## config.mk

```make
export PLATFORM = ihp-sg13g2
export DESIGN_NAME = hazard_scoreboard_flat
export DESIGN_NICKNAME = d
export VERILOG_FILES = /design/src/rtl/hazard_scoreboard_if.sv /design/src/rtl/hazard_scoreboard.sv /design/src/flat_wrapper.sv
export SDC_FILE = /design/constraint.sdc
export NUM_CORES = 1
export LEC_CHECK = 0
export BUFFER_PORTS_ARGS = -buffer_cell sg13g2_buf_2
export CAP_MARGIN = 5
export CORE_MARGIN = 20
export CORE_UTILIZATION = 55
export CTS_CLUSTER_SIZE = 7
export DETAILED_ROUTE_END_ITERATION = 7
export PLACE_DENSITY = 0.77
export SYNTH_ARGS = -nofsm -noshare
export SYNTH_HDL_FRONTEND = slang
export SYNTH_SLANG_ARGS = --single-unit
```

## constraint.sdc

```tcl
create_clock -name clk -period 2.3 [get_ports clk]
set_clock_uncertainty 0.15 [all_clocks]
set_input_delay 0.115 -clock clk [delete_from_list [all_inputs] [get_ports clk]]
set_output_delay 0.115 -clock clk [all_outputs]
set_load 0.05 [all_outputs]
```

## src/rtl/hazard_scoreboard_if.sv

```systemverilog
// D-stage hazard interface: the decoder presents source/destination
// information, the scoreboard answers with stall, forward selects and
// the mult/div busy flag.
interface hazard_scoreboard_if #(
  parameter int NSTAGE = 3,
  parameter int TW     = 2,
  parameter int AW     = 5
) ();
  localparam int FSW = $clog2(NSTAGE + 1);

  logic [AW-1:0]  d_rs;
  logic [AW-1:0]  d_rt;
  logic [TW-1:0]  d_tuse_rs;
  logic [TW-1:0]  d_tuse_rt;
  logic           d_we;
  logic [AW-1:0]  d_waddr;
  logic [TW-1:0]  d_tnew;
  logic           d_md_start;
  logic           d_md_kind;
  logic           d_md_use;
  logic           stall;
  logic [FSW-1:0] fwd_sel_rs;
  logic [FSW-1:0] fwd_sel_rt;
  logic           md_busy;

  modport master (
    output d_rs, d_rt, d_tuse_rs, d_tuse_rt, d_we, d_waddr, d_tnew,
           d_md_start, d_md_kind, d_md_use,
    input  stall, fwd_sel_rs, fwd_sel_rt, md_busy
  );

  modport slave (
    input  d_rs, d_rt, d_tuse_rs, d_tuse_rt, d_we, d_waddr, d_tnew,
           d_md_start, d_md_kind, d_md_use,
    output stall, fwd_sel_rs, fwd_sel_rt, md_busy
  );
endinterface

```

## src/rtl/hazard_scoreboard.sv

```systemverilog
// Stall/forward scoreboard for the in-order pipeline. Keeps one
// {valid, waddr, tnew} record per post-decode stage, ages tnew every cycle
// and compares the youngest matching record against the D-stage tuse.
// A down-counter models the multi-cycle mult/div unit for HI/LO interlock.
module hazard_scoreboard #(
  parameter int NSTAGE   = 3,
  parameter int TW       = 2,
  parameter int AW       = 5,
  parameter int MULT_LAT = 5,
  parameter int DIV_LAT  = 10
) (
  input  logic               clk,
  input  logic               reset_n,
  hazard_scoreboard_if.slave hz
);
  localparam int FSW    = $clog2(NSTAGE + 1);
  localparam int MD_MAX = (DIV_LAT > MULT_LAT) ? DIV_LAT : MULT_LAT;
  localparam int CW     = $clog2(MD_MAX + 1);
  localparam logic [TW-1:0] TUSE_NONE = '1;

  logic [NSTAGE-1:0] ent_valid;
  logic [AW-1:0]     ent_waddr [NSTAGE];
  logic [TW-1:0]     ent_tnew  [NSTAGE];

  logic [CW-1:0]     md_cnt;
  logic              md_busy;
  logic              stall;

  logic              hit_rs, haz_rs, hit_rt, haz_rt;
  logic [FSW-1:0]    sel_rs, sel_rt;
  logic              rs_used, rt_used;

  assign rs_used = (hz.d_tuse_rs != TUSE_NONE);
  assign rt_used = (hz.d_tuse_rt != TUSE_NONE);

  // Shift the stage records down the pipe; a stalled D inserts a bubble.
  always_ff @(posedge clk or negedge reset_n) begin
    if (!reset_n) begin
      for (int i = 0; i < NSTAGE; i++) begin
        ent_valid[i] <= 1'b0;
        ent_waddr[i] <= '0;
        ent_tnew[i]  <= '0;
      end
    end else begin
      ent_valid[0] <= !stall && hz.d_we && (hz.d_waddr != '0);
      ent_waddr[0] <= stall ? '0 : hz.d_waddr;
      ent_tnew[0]  <= stall ? '0 : hz.d_tnew;
      for (int i = 1; i < NSTAGE; i++) begin
        ent_valid[i] <= ent_valid[i-1];
        ent_waddr[i] <= ent_waddr[i-1];
        // tnew saturates so a forwardable result stays forwardable
        ent_tnew[i]  <= (ent_tnew[i-1] == '0) ? '0 : ent_tnew[i-1] - TW'(1);
      end
    end
  end

  // Youngest matching record for rs decides both stall and forward.
  always_comb begin
    hit_rs = 1'b0;
    haz_rs = 1'b0;
    sel_rs = '0;
    for (int k = 0; k < NSTAGE; k++) begin
      if (!hit_rs && ent_valid[k] && (ent_waddr[k] == hz.d_rs) && (hz.d_rs != '0)) begin
        hit_rs = 1'b1;
        if (rs_used) begin
          haz_rs = (ent_tnew[k] > hz.d_tuse_rs);
          if (ent_tnew[k] == '0) sel_rs = FSW'(k + 1);
        end
      end
    end
  end

  // Same lookup for rt.
  always_comb begin
    hit_rt = 1'b0;
    haz_rt = 1'b0;
    sel_rt = '0;
    for (int k = 0; k < NSTAGE; k++) begin
      if (!hit_rt && ent_valid[k] && (ent_waddr[k] == hz.d_rt) && (hz.d_rt != '0)) begin
        hit_rt = 1'b1;
        if (rt_used) begin
          haz_rt = (ent_tnew[k] > hz.d_tuse_rt);
          if (ent_tnew[k] == '0) sel_rt = FSW'(k + 1);
        end
      end
    end
  end

  // Mult/div occupancy: load on an accepted start, otherwise count down.
  always_ff @(posedge clk or negedge reset_n) begin
    if (!reset_n) begin
      md_cnt <= '0;
    end else if (!stall && hz.d_md_start) begin
      md_cnt <= hz.d_md_kind ? CW'(DIV_LAT) : CW'(MULT_LAT);
    end else if (md_cnt != '0) begin
      md_cnt <= md_cnt - CW'(1);
    end
  end

  assign md_busy = (md_cnt != '0);
  assign stall   = haz_rs || haz_rt || (hz.d_md_use && md_busy);

  assign hz.stall      = stall;
  assign hz.fwd_sel_rs = sel_rs;
  assign hz.fwd_sel_rt = sel_rt;
  assign hz.md_busy    = md_busy;
endmodule
```

## src/flat_wrapper.sv

```systemverilog
// flat-port wrapper written by rule: the top's interface ports become plain ports
module hazard_scoreboard_flat 
#(
  parameter int NSTAGE   = 3,
  parameter int TW       = 2,
  parameter int AW       = 5,
  parameter int MULT_LAT = 5,
  parameter int DIV_LAT  = 10
)
  (clk, reset_n, hz_d_rs, hz_d_rt, hz_d_tuse_rs, hz_d_tuse_rt, hz_d_we, hz_d_waddr, hz_d_tnew, hz_d_md_start, hz_d_md_kind, hz_d_md_use, hz_stall, hz_fwd_sel_rs, hz_fwd_sel_rt, hz_md_busy);
  hazard_scoreboard_if #(.NSTAGE(NSTAGE), .TW(TW), .AW(AW)) hz_i ();
  input  logic clk;
  input  logic reset_n;
  input wire logic [$bits(hz_i.d_rs)-1:0] hz_d_rs;
  input wire logic [$bits(hz_i.d_rt)-1:0] hz_d_rt;
  input wire logic [$bits(hz_i.d_tuse_rs)-1:0] hz_d_tuse_rs;
  input wire logic [$bits(hz_i.d_tuse_rt)-1:0] hz_d_tuse_rt;
  input wire logic [$bits(hz_i.d_we)-1:0] hz_d_we;
  input wire logic [$bits(hz_i.d_waddr)-1:0] hz_d_waddr;
  input wire logic [$bits(hz_i.d_tnew)-1:0] hz_d_tnew;
  input wire logic [$bits(hz_i.d_md_start)-1:0] hz_d_md_start;
  input wire logic [$bits(hz_i.d_md_kind)-1:0] hz_d_md_kind;
  input wire logic [$bits(hz_i.d_md_use)-1:0] hz_d_md_use;
  output wire logic [$bits(hz_i.stall)-1:0] hz_stall;
  output wire logic [$bits(hz_i.fwd_sel_rs)-1:0] hz_fwd_sel_rs;
  output wire logic [$bits(hz_i.fwd_sel_rt)-1:0] hz_fwd_sel_rt;
  output wire logic [$bits(hz_i.md_busy)-1:0] hz_md_busy;
  assign hz_i.d_rs = hz_d_rs;
  assign hz_i.d_rt = hz_d_rt;
  assign hz_i.d_tuse_rs = hz_d_tuse_rs;
  assign hz_i.d_tuse_rt = hz_d_tuse_rt;
  assign hz_i.d_we = hz_d_we;
  assign hz_i.d_waddr = hz_d_waddr;
  assign hz_i.d_tnew = hz_d_tnew;
  assign hz_i.d_md_start = hz_d_md_start;
  assign hz_i.d_md_kind = hz_d_md_kind;
  assign hz_i.d_md_use = hz_d_md_use;
  assign hz_stall = hz_i.stall;
  assign hz_fwd_sel_rs = hz_i.fwd_sel_rs;
  assign hz_fwd_sel_rt = hz_i.fwd_sel_rt;
  assign hz_md_busy = hz_i.md_busy;
  hazard_scoreboard #(.NSTAGE(NSTAGE), .TW(TW), .AW(AW), .MULT_LAT(MULT_LAT), .DIV_LAT(DIV_LAT)) u_core (.clk(clk), .reset_n(reset_n), .hz(hz_i));
endmodule
```

**Word-level counts from Yosys, hierarchy flattened**

Index checks and enable logic that the tools add are counted.

- Flip-flop bits (word level): 28
- Input bits: 27
- Output and inout bits: 6
- Word-level logic and storage cells: 100

- Add/sub/neg operators: 3
- Magnitude comparators: 6
- Equal/unequal tests: 8
- Muxes and demuxes: 40
- Reduce and logical (&&, ||, !) cells: 35

Operators with widths:

| operator | number |
|---|---|
| $mux 2 | 19 |
| $eq 5x5->1 | 6 |
| $logic_and 1x1->1 | 20 |
| $mux 1 | 17 |
| $reduce_bool 5->1 | 3 |
| $gt 2x2->1 | 6 |
| $mux 4 | 3 |
| $logic_not 2->1 | 3 |
| $logic_not 1->1 | 5 |
| $mux 5 | 1 |
| $ne 2x2->1 const B | 2 |
| $reduce_bool 4->1 | 1 |
| $sub 2x1->2 const B | 2 |
| $sub 4x1->4 const B | 1 |
| $logic_or 1x1->1 | 2 |
| $reduce_bool 2->1 | 1 |

**Longest topological paths before layout**

Gate-level depths: netlist (run 1).

- Depth in word-level cells: 19
- Depth in mapped cells: 8

**Worst setup path before layout (run 1)**

No wires, ideal clock.

- Path type: reg-to-reg
- From: reg u_core.ent_waddr[7] (netlist bit)
- To: reg u_core.ent_valid[0]
- Library setup time: 0.130 ns
- Arrival: 1.379 ns
- Required time: 2.020 ns
- Path slack: 0.640 ns
- Cell stages (with the launch flop): 9
- Buffers on the path: 1
- Cells stage by stage: dfrbpq_1 -> xor2_1 -> nor4_2 -> nand4_1 -> mux2_1 -> a221oi_1 -> buf_2 -> nand2_1 -> nor2_1

- Word-level cells in the longest chain between the ends: 14
- Elaborated cells between the ends (all ways): 27

Ends and longest elaborated chain:

| element | RTL line | text |
|---|---|---|
| from (decl) | hazard_scoreboard.sv:22 | `logic [AW-1:0] ent_waddr [NSTAGE];` |
| from (signal, indexed assignment) | hazard_scoreboard.sv:50 | `ent_waddr[i] <= ent_waddr[i-1];` |
| $eq 5x5->1, on equally long branches | hazard_scoreboard.sv:63, hazard_scoreboard.sv:79 |  |
| $logic_and 1x1->1, on equally long branches (2 in a row) | hazard_scoreboard.sv:63, hazard_scoreboard.sv:79 |  |
| $mux 1, on equally long branches | hazard_scoreboard.sv:63, hazard_scoreboard.sv:79 |  |
| $logic_not 1->1, on equally long branches | hazard_scoreboard.sv:63, hazard_scoreboard.sv:79 |  |
| $logic_and 1x1->1, on equally long branches (3 in a row) | hazard_scoreboard.sv:63, hazard_scoreboard.sv:79 |  |
| $mux 1, on equally long branches | hazard_scoreboard.sv:63, hazard_scoreboard.sv:79 |  |
| $logic_or 1x1->1 * (2 in a row) | hazard_scoreboard.sv:101 | `assign stall = haz_rs \|\| haz_rt \|\| (hz.d_md_use && md_busy);` |
| named net hz_stall | flat_wrapper.sv:24 | `output wire logic [$bits(hz_i.stall)-1:0] hz_stall;` |
| $logic_not 1->1 * | hazard_scoreboard.sv:45 | `ent_valid[0] <= !stall && hz.d_we && (hz.d_waddr != '0);` |
| $logic_and 1x1->1 * (2 in a row) | hazard_scoreboard.sv:45 |  |
| to (signal assigned) | hazard_scoreboard.sv:45 |  |
| to (signal, indexed assignment) | hazard_scoreboard.sv:49 | `ent_valid[i] <= ent_valid[i-1];` |
| to (decl) | hazard_scoreboard.sv:21 | `logic [NSTAGE-1:0] ent_valid;` |

The timed path passes the listed nets; every way through them passes the cells marked *.
A chain may end at the register's enable or synchronous reset.

**Final worst setup path (run 1)**

- From: reg u_core.ent_waddr[7] (netlist bit)
- To: out hz_stall

- Word-level cells in the longest chain between the ends: 11
- Elaborated cells between the ends (all ways): 24

Ends and longest elaborated chain:

| element | RTL line |
|---|---|
| $eq 5x5->1, on equally long branches | hazard_scoreboard.sv:63, hazard_scoreboard.sv:79 |
| $logic_and 1x1->1, on equally long branches (2 in a row) | hazard_scoreboard.sv:63, hazard_scoreboard.sv:79 |
| $mux 1, on equally long branches | hazard_scoreboard.sv:63, hazard_scoreboard.sv:79 |
| $logic_not 1->1, on equally long branches | hazard_scoreboard.sv:63, hazard_scoreboard.sv:79 |
| $logic_and 1x1->1, on equally long branches (3 in a row) | hazard_scoreboard.sv:63, hazard_scoreboard.sv:79 |
| $mux 1, on equally long branches | hazard_scoreboard.sv:63, hazard_scoreboard.sv:79 |
| $logic_or 1x1->1 * (2 in a row) | hazard_scoreboard.sv:101 |
| to (decl) | flat_wrapper.sv:24 |

Mark *: on every way between the ends. The rest lies on a longest branch, timed or not.

==> results of run 1 <==
## final timing paths
path	to	startpoint	slack, ps
setup / recovery	hz_stall	u_core.ent_waddr[7]	290
hold / removal	u_core.ent_valid[2]	u_core.ent_valid[1]	80
setup reg to reg	u_core.md_cnt[0]	u_core.ent_waddr[7]	480
hold reg to reg	u_core.ent_valid[2]	u_core.ent_valid[1]	80
max in group asynchronous	u_core.ent_valid[1]	reset_n	1220
min in group asynchronous	u_core.ent_waddr[10]	reset_n	360
## power breakdown
| part | total (W) | switching (W) | internal, W |
|---|---|---|---|
| Sequential | 0.000837 | 0.0000548 | 0.000782 |
| Combinational | 0.000271 | 0.000128 | 0.000142 |
| Clock | 0.000177 | 0.0000968 | 0.0000805 |
## metrics by stage
step / instances / total power, W / area [sq um] / hold WS, ps / util (%)
after floorplan: 158 / 0.00102 / 2840 / 52.4 / -
after global placement: 194 / 0.00109 / 3150 / 60.1 / 64.8
after global routing: 210 / 0.00133 / 3410 / 87.3 / 70.0
after CTS: 210 / 0.00128 / 3410 / 75.2 / 70.0
final: 210 / 0.00128 / 3410 / 77.9 / 70.0
after detailed placement: 194 / 0.00110 / 3150 / 61.2 / 64.8
## per-layer routing
metal | part of all wire [%] | track usage (%)
Metal5 | 0.32 | 0
Metal4 | 2.5 | 0
Metal3 | 40 | 8.96
Metal2 | 57 | 17.7
## sequential cells by signal, indices dropped and copies added, names as in the netlist
name,count
u_core.ent_waddr,15
u_core.ent_tnew,6
u_core.ent_valid,3
u_core.md_cnt,4
## critical path: cells and delay by family, from the launching register on
family / cells / cell delay, ps
compound gates: 1 / 200
xor+xnor: 1 / 110
buf+inv: 2 / 350
flops: 1 / 210
mux: 1 / 190
simple gates: 3 / 480
## synth_stat cells
master and number:
dfrbpq_1 28, nand3_1 3, nor4_1 6, or2_1 3, xor2_1 25, nor4_2 2, nand2_1 9, nor2_1 8
buf_1 1, and2_1 2, or3_1 2, nand4_1 5, xnor2_1 4, nor2b_1 4, mux2_1 8, and3_1 7
buf_2 1, inv_1 11, and4_1 2, nor3_1 1, or4_1 1, o21ai_1 8, nand2b_1 3, a21oi_1 7
a221oi_1 4, a21o_1 3
## layout make-up
cell class / count / area [sq um] / area share, %
flip-flops and latches: 28 / 1370 / 40.3
repair buffers: 49 / 513 / 15.1
inverters: 11 / 59.9 / 1.76
multi-input cells: 117 / 1390 / 40.8
clock buffers: 5 / 72.6 / 2.13
## logic make-up after synthesis
family,after synthesis,synth area share (%)
AOI/OAI and AO/OA,22,8.19
xor gates and xnor gates,29,14.8
buffers and inverters,13,2.69
DFF,28,48.4
muxes,8,5.12
and+or+nand+nor,58,20.8
## what timing repair did
item                      in CTS  in global routing
hold buffers                  11                  0
hold endpoints to repair      13                  0
setup buffers                  0                  0
==> reports/qor.yml, run 1 <==
outcome:
  outcome: "finished, final reports clean"
timing:
  max_slew_margin_pct: 88.0
  period_minus_slack_ps: 2010
  tns_ps: 0
  timing.final.ws_setup_ps: 294
  rsz0062_at_grt: "no"
  max_freq_mhz: 499
  period_share_pct: 87.2
  tightest_slew_ps: 301
  slew_viol_final: 0
  drv_fanout: 0
  setup_viol: 0
  finalHoldViolations: 0
place:
  place_worst_setup_slack_ps: 481
  post-dp-hpwl_um: 4350
  gp_congestion: 0.540
  port_buffers: 32
clock_network:
  tritoncts: "built"
  root_buffer: "buf_4"
  cts_buffer_depth: 2
  cts_buffers: 5
  postCtsResizedCells: 0
  insertion_delay_ps: 200
  cts.sinks: 28
  cts.htree.levels: 2
  path_clk_slew_ps: 50
drt:
  drc: 0
  via_per_inst: 6.30
  routed_wl_um: 5640
  drtIter0Drc: 107
  dr_wl_metal4_um: 142
  routedLengthmetal2_um: 3210
  antenna_left: 0
  vias: 1322
  firstDrtPassIters: 4
  wl_metal3_um: 2270
  wl_per_cell_um: 26.9
global_route:
  grt_max_degree: 9
  gr-total-overflow: 0
  first_global_vias: 1298
  grt_pass1_wl_um: 8720
  grtUsageTotal_pct: 6.37
  antenna_found_initial: 0
floorplan:
  dieArea_sq_um: 12500
  start_util_pct: 58.3
  ioPinCount: 33
  core_area_sq_um: 4870
  die_w_um: 112
  die_height_um: 112
  n_tap_cell: 0
  row_count: 18
synthesis:
  yosysTopAreaCell: "dfrbpq_1"
  syn_inst: 158
  ys_ff_latch: 28
  seq_area_frac_synth_pct: 48.4
  syn-cell-area_sq_um: 2840
  synth_cell_types: 26
  syn-num-nets: 185
  synth_top_area_share_pct: 48.4
  synthTopCellsByArea: "dfrbpq_1, xor2_1, mux2_1, and3_1, o21ai_1"
  synth.avg_cell_area_sq_um: 17.9
  yosys_warnings: 1
cells_and_area:
  fin_nets: 239
  drive_above_1_share_pct: 18.6
  layout_common_cells: "buf_2, dfrbpq_1, xor2_1"
  areaGrowthSynthToFinish_pct: 20.1
  fill_cells: 230
  final_common_cell: "buf_2"
  n_antenna_cell: 0
power:
  leakagePower_nw: 112
  vdd_drop_max_v: 0.00520
  powerDensity_nw_per_um2: 377
worst_setup_path:
  worstSetupStartpointType: "flip-flop"
  rr_worst_depth: 7
  crit_path_end_kind: "primary output"
  crit_fanout: 8
  worstPathArrival_ps: 1740
  worstSetupPathType: "reg2out"
  cp_slowest_cell: "nand4_1"
  slowest_delay_ps: 230
  crit_chain: "xor2_1, nor4_2, nand4_1, mux2_1, a221oi_1, buf_1, nand2_1, buf_2"
  worst_ep_required_time_ps: 2040
min_path:
  hold_path_depth: 0
  hp-class: "reg2reg"
run:
  cap_viol_max_count: 0
Power figures use the tool's default switching activity.
==> inputs of run 2 (changes only) <==
--- a/config.mk
+++ b/config.mk
@@ -12,6 +12,7 @@
 export CTS_CLUSTER_SIZE = 7
 export DETAILED_ROUTE_END_ITERATION = 7
 export PLACE_DENSITY = 0.77
+export SETUP_SLACK_MARGIN = 0.4
 export SYNTH_ARGS = -nofsm -noshare
 export SYNTH_HDL_FRONTEND = slang
 export SYNTH_SLANG_ARGS = --single-unit
==> run 2 against run 1 <==
  * Register-to-register slack improved by 50 ps
  * Routed wire length up 2.2%
  * Hold slack about the same
  * Critical path type unchanged
  * Design area is 2.2% higher
  * Clock-buffer cell count is the same
  * Largest power group unchanged
  * Sequential cell count is the same
  * Power is 0.63% higher
  * Setup slack better by 170 ps
==> reports/qor.yml, run 2 (synthesis gave the netlist of run 1 again) <==
global_route:
  grt_max_degree: 9  # unchanged
  antenna_found_initial: 0  # unchanged
  gr-total-overflow: 0  # unchanged
  grtUsageTotal_pct: 6.38  # +0.017 points
  grt_pass1_wl_um: 8780  # +0.65%
  first_global_vias: 1315  # +1.3%
drt:
  drtIter0Drc: 148  # +38%
  antenna_left: 0  # unchanged
  routed_wl_um: 5770  # +2.2%
  firstDrtPassIters: 4  # unchanged
  vias: 1369  # +3.6%
  via_per_inst: 6.28  # -0.24%
  wl_per_cell_um: 26.4  # -1.6%
  drc: 0  # unchanged
floorplan:
  dieArea_sq_um: 12500  # unchanged
  die_height_um: 112  # unchanged
  start_util_pct: 58.3  # unchanged
  ioPinCount: 33  # unchanged
  row_count: 18  # unchanged
  die_w_um: 112  # unchanged
  core_area_sq_um: 4870  # unchanged
  n_tap_cell: 0  # unchanged
power:
  vdd_drop_max_v: 0.00355  # -32%
  leakagePower_nw: 109  # -2.7%
  power_w: 0.00129  # +0.63%
  powerDensity_nw_per_um2: 372  # -1.5%
worst_setup_path:
  r2r_setup_slack_ps: 530  # +50 ps
  cp_slowest_cell: "dfrbpq_1"
  crit_path_end_kind: "primary output"
  crit_chain: "xor2_1, nor4_1, nand4_1, buf_2, o21ai_1, a21o_1, buf_1, nand2_1, buf_4"
  slowest_delay_ps: 210  # -20 ps
  crit_fanout: 8  # unchanged
  worst_ep_required_time_ps: 2040  # about the same
  worstSetupStartpointType: "flip-flop"
  worstSetupPathType: "reg2out"
  worstPathArrival_ps: 1570  # -170 ps
clock_network:
  cts.sinks: 28  # unchanged
  path_clk_slew_ps: 50  # about the same
  tritoncts: "built"
  cts_buffer_depth: 2  # unchanged
  insertion_delay_ps: 190  # about the same
  cts_buffers: 5  # unchanged
  cts.htree.levels: 2  # unchanged
  root_buffer: "buf_4"
cells_and_area:
  drive_above_1_share_pct: 19.3  # +0.69 points
  fin_nets: 247  # +3.3%
  n_antenna_cell: 0  # unchanged
  reg_top3: "u_core.ent_waddr: 15 flops, u_core.ent_tnew: 6 flops, u_core.md_cnt: 4 flops"
  final_common_cell: "buf_2"
  largest_reg_flops: 15  # unchanged
  top_register: "u_core.ent_waddr"
  layout_common_cells: "buf_2, dfrbpq_1, xor2_1"
  fill_cells: 221  # -3.9%
  areaGrowthSynthToFinish_pct: 22.7
timing:
  rsz0062_at_grt: "no"
  slew_viol_final: 0  # unchanged
  finalHoldViolations: 0  # unchanged
  max_freq_mhz: 545  # +9.4%
  period_minus_slack_ps: 1830  # -173 ps
  tns_ps: 0  # unchanged
  setup_viol: 0  # unchanged
  max_slew_margin_pct: 90.2  # +2.2 points
  period_share_pct: 79.7  # -7.5 points
  tightest_slew_ps: 246  # -55.8 ps
  whs_ps: 77.8  # -0.114 ps
  drv_fanout: 0  # unchanged
outcome:
  outcome: "finished, final reports clean"
min_path:
  hp-class: "reg2reg"
run:
  cap_viol_max_count: 0  # unchanged
place:
  gp_congestion: 0.540  # unchanged
  port_buffers: 32  # unchanged
  post-dp-hpwl_um: 4350  # unchanged
run 2: changes by cell type in the layout (fill, tap and decap cells not counted), sizes merged:
cell | before | now
buf | 43 | 51
run 2: worst max-delay path: cells and delay by family, from the launching register on:
kind,cells,cell delay [ps]
AND/OR/NAND/NOR,3,410
XOR/XNOR,1,110
flip-flops,1,210
AO/OA/AOI/OAI,2,220
buffers and inverters,3,410
run 2: worst paths after layout:
check                                    start                   end  cells after the start
setup / recovery           u_core.ent_waddr[7]              hz_stall                      9
hold / removal             u_core.ent_valid[0]   u_core.ent_valid[1]                      0
setup reg to reg           u_core.ent_waddr[7]      u_core.md_cnt[0]                      8
hold reg to reg            u_core.ent_valid[0]   u_core.ent_valid[1]                      0
max in group asynchronous              reset_n   u_core.ent_valid[1]                      4
min in group asynchronous              reset_n  u_core.ent_waddr[10]                      2
run 2: what timing repair did:
item,in CTS,in global routing
setup endpoints to repair,1,1
setup buffers,1,7
hold endpoints to repair,13,0
pin swaps,1,4
gates resized for setup,1,1
hold buffers,11,0
run 2: layer usage:
metal | routed length [um] | up-vias | GRT usage, %
Metal1 | - | 700 | -
Metal5 | 0 | - | 0
Metal3 | 2330 | 33 | 9.05
Metal2 | 3320 | 636 | 17.7
Metal4 | 114 | 0 | 0
run 2: final cells by class:
cell class | instances | area [sq um] | share of cell area (%)
clock buffer | 5 | 72.6 | 2.09
inverter | 11 | 59.9 | 1.72
multi-input combinational | 117 | 1390 | 39.9
sequential | 28 | 1370 | 39.4
timing repair buffer | 57 | 588 | 16.9
run 2: power breakdown:
part           switching, W  total [W]  internal (W)
Clock             0.0000952   0.000176     0.0000804
Combinational      0.000132   0.000280      0.000148
Sequential        0.0000547   0.000837      0.000782
Total              0.000282    0.00129       0.00101
run 2: per-stage QoR:
stage	util (%)	cell area, sq um	std cells	setup slack [ps]
2_1_floorplan	-	2840	158	640
3_3_place_gp	64.8	3150	194	552
3_5_place_dp	64.8	3150	194	481
4_1_cts	70.2	3410	211	405
5_1_grt	71.5	3480	218	323
6_report	71.5	3480	218	467
==> inputs of run 3 (changes only) <==
--- a/config.mk
+++ b/config.mk
@@ -8,10 +8,10 @@
 export BUFFER_PORTS_ARGS = -buffer_cell sg13g2_buf_2
 export CAP_MARGIN = 5
 export CORE_MARGIN = 20
-export CORE_UTILIZATION = 55
+export CORE_UTILIZATION = 50
 export CTS_CLUSTER_SIZE = 7
 export DETAILED_ROUTE_END_ITERATION = 7
-export PLACE_DENSITY = 0.77
+export PLACE_DENSITY = 0.73
 export SETUP_SLACK_MARGIN = 0.4
 export SYNTH_ARGS = -nofsm -noshare
 export SYNTH_HDL_FRONTEND = slang
==> constraint.sdc (replaced) <==
create_clock -name clk -period 1.65 [get_ports clk]
set_clock_uncertainty 0.15 [all_clocks]
set_input_delay 0.0825 -clock clk [delete_from_list [all_inputs] [get_ports clk]]
set_output_delay 0.0825 -clock clk [all_outputs]
set_load 0.05 [all_outputs]
==> run 3 against run 2 <==
  * The run now ends with setup timing unresolved
  * Sequential share of layout area down 2.0 points
  * Power up 45%
  * First-iteration DRC count down 51%
  * Setup slack worse by 530 ps
  * Die area up 6.4%
  * Critical path depth down 1
  * Register-to-register slack worse by 540 ps
  * Hold slack about the same
  * Cell count up 2.8%
  * Routed wire length up 0.68%
  * Via count down 2.8%
  * Critical endpoint unchanged
==> reports/qor.yml, run 3 (synthesis gave the netlist of run 1 again) <==
outcome:
  outcome: "finished with violations"
  failed_checks: "setup timing"
floorplan:
  dieArea_sq_um: 13300  # +6.4%
  row_count: 19  # +1
  die_w_um: 115  # +3.1%
  core_area_sq_um: 5380  # +11%
  n_tap_cell: 0  # unchanged
  die_height_um: 115  # +3.1%
  ioPinCount: 33  # unchanged
  start_util_pct: 52.7  # -5.5 points
worst_setup_path:
  path_buf_inv: 2  # -1
  crit_fanout: 3  # -5
  worstPathArrival_ps: 1480  # -90 ps
  worstSetupPathType: "reg2out"
  rr_worst_depth: 9  # +1
  reg2reg_from: "u_core.ent_waddr[9]"
  worst_ep_required_time_ps: 1420  # -620 ps
  worstSetupStartpointType: "flip-flop"
  critPathTopFamily: "simple AND/OR/NAND/NOR gates"
  crit_path_end_kind: "primary output"
  cp.depth: 8  # -1
  crit_chain: "xor2_1, nor4_2, nand4_1, mux2_1, a221oi_1, buf_2, nand2_2, buf_4"
  slowest_delay_ps: 200  # about the same
  critical_path.startpoint: "u_core.ent_waddr[9]"
  cp_slowest_cell: "dfrbpq_2"
cells_and_area:
  fin_area_sq_um: 3690  # +5.9%
  final_common_cell: "buf_2"
  drive_above_1_share_pct: 27.2  # +8.0 points
  layout_common_cells: "buf_2, xor2_1, dfrbpq_1"
  reg_top3: "u_core.ent_waddr: 15 flops, u_core.ent_tnew: 6 flops, u_core.md_cnt: 4 flops"
  fill_cells: 261  # +18%
  top_register: "u_core.ent_waddr"
  stdcell_count: 224  # +2.8%
  fin_nets: 250  # +1.2%
  n_antenna_cell: 0  # unchanged
  areaGrowthSynthToFinish_pct: 29.9
  largest_reg_flops: 15  # unchanged
run:
  cap_viol_max_count: 0  # unchanged
timing:
  finalHoldViolations: 0  # unchanged
  max_freq_mhz: 583
  period_share_pct: 104
  tightest_slew_ps: 247  # +1.93 ps
  whs_ps: 77.4  # -0.351 ps
  period_minus_slack_ps: 1720
  rsz0062_at_grt: "yes"
  tns_ps: -153  # -153 ps
  timing.final.ws_setup_ps: -65.1  # -532 ps
  drv_fanout: 0  # unchanged
  slew_viol_final: 0  # unchanged
  max_slew_margin_pct: 90.1  # about the same
  setup_viol: 9  # +9
clock_network:
  tritoncts: "built"
  cts.htree.levels: 2  # unchanged
  root_buffer: "buf_4"
  path_clk_slew_ps: 50  # about the same
  cts_buffers: 5  # unchanged
  cts_buffer_depth: 2  # unchanged
  cts.sinks: 28  # unchanged
  insertion_delay_ps: 200  # about the same
power:
  vdd_drop_max_v: 0.00485  # +37%
  power_w: 0.00187  # +45%
  powerDensity_nw_per_um2: 508  # +37%
  leakagePower_nw: 131  # +21%
global_route:
  grt_pass1_wl_um: 9270  # +5.6%
  antenna_found_initial: 0  # unchanged
  grt_max_degree: 9  # unchanged
  use_metal2_pct: 17.3  # -0.41 points
  grt_util_metal3_pct: 8.69  # -0.36 points
  grtUsageTotal_pct: 6.25  # -0.14 points
  gr-total-overflow: 0  # unchanged
  busiest_layer: "Metal2"
  gr-usage-metal4_pct: 0.211  # +0.21 points
  first_global_vias: 1454  # +11%
place:
  post-dp-hpwl_um: 4390  # +0.92%
  port_buffers: 32  # unchanged
  placed_cell_area_sq_um: 3210  # +1.7%
  gp_congestion: 0.518  # -4.1%
  dp.cells: 198  # +2.1%
drt:
  routed_wl_um: 5800  # +0.68%
  wl_per_cell_um: 25.9  # -2.0%
  antenna_left: 0  # unchanged
  drc: 0  # unchanged
  firstDrtPassIters: 4  # unchanged
  drtIter0Drc: 72  # -51%
  vias: 1331  # -2.8%
  via_per_inst: 5.94  # -5.4%
min_path:
  min_from: "hz_d_md_start"
  hold_path_depth: 4  # +4
  hp-class: "in2reg"
[run 3: worst register-to-register path: cells and delay by family, from the launching register on]
kind,cells,stage delay [ps]
and+or+nand+nor,3,420
DFF,1,200
muxes,1,170
AOI/OAI and AO/OA,1,190
buffers and inverters,3,310
xor gates and xnor gates,1,110
[run 3: layer usage]
layer   vias up  routed length, um
Metal4        0                122
Metal5        -                  0
Metal2      598               3380
Metal3       27               2310
Metal1      706                  -
[run 3: timing repair]
| item | 4_1_cts | 5_1_grt |
|---|---|---|
| setup buffers | 6 | 2 |
| pin swaps | 9 | 4 |
| gates resized for setup | 21 | 3 |
| hold endpoints to repair | 18 | 0 |
| hold buffers | 10 | 0 |
| setup endpoints to repair | 17 | 18 |
[run 3: cell type report]
| class | instances | area [sq um] | area share (%) |
|---|---|---|---|
| Inverter | 11 | 59.9 | 1.62 |
| Timing Repair Buffer | 60 | 695 | 18.9 |
| Multi-Input combinational cell | 117 | 1460 | 39.6 |
| Sequential cell | 28 | 1380 | 37.4 |
| Clock buffer | 8 | 94.3 | 2.56 |
[run 3: power by group]
| group | total [W] | switching (W) | internal, W |
|---|---|---|---|
| Clock | 0.000276 | 0.000144 | 0.000133 |
| Combinational | 0.000429 | 0.000196 | 0.000233 |
| Sequential | 0.00117 | 0.0000746 | 0.00109 |
[run 3: worst paths after layout]
| check | end | slack, ps |
|---|---|---|
| worst min register to register | u_core.ent_valid[2] | 80 |
| min in group asynchronous | u_core.md_cnt[0] | 330 |
| max in group asynchronous | u_core.ent_waddr[7] | 580 |
| worst max register to register | u_core.ent_tnew[4] | -10 |
| worst min-delay path | u_core.md_cnt[2] | 80 |
| worst max-delay path | hz_stall | -70 |
[run 3: per-stage QoR]
step | utilization [%] | setup WS [ps]
finish | 68.5 | -65.1
global route | 68.5 | -173
CTS | 67.9 | -50.2
detailed placement | 59.6 | -12.7
global placement | 59.6 | 27.6
floorplan | - | 49.8
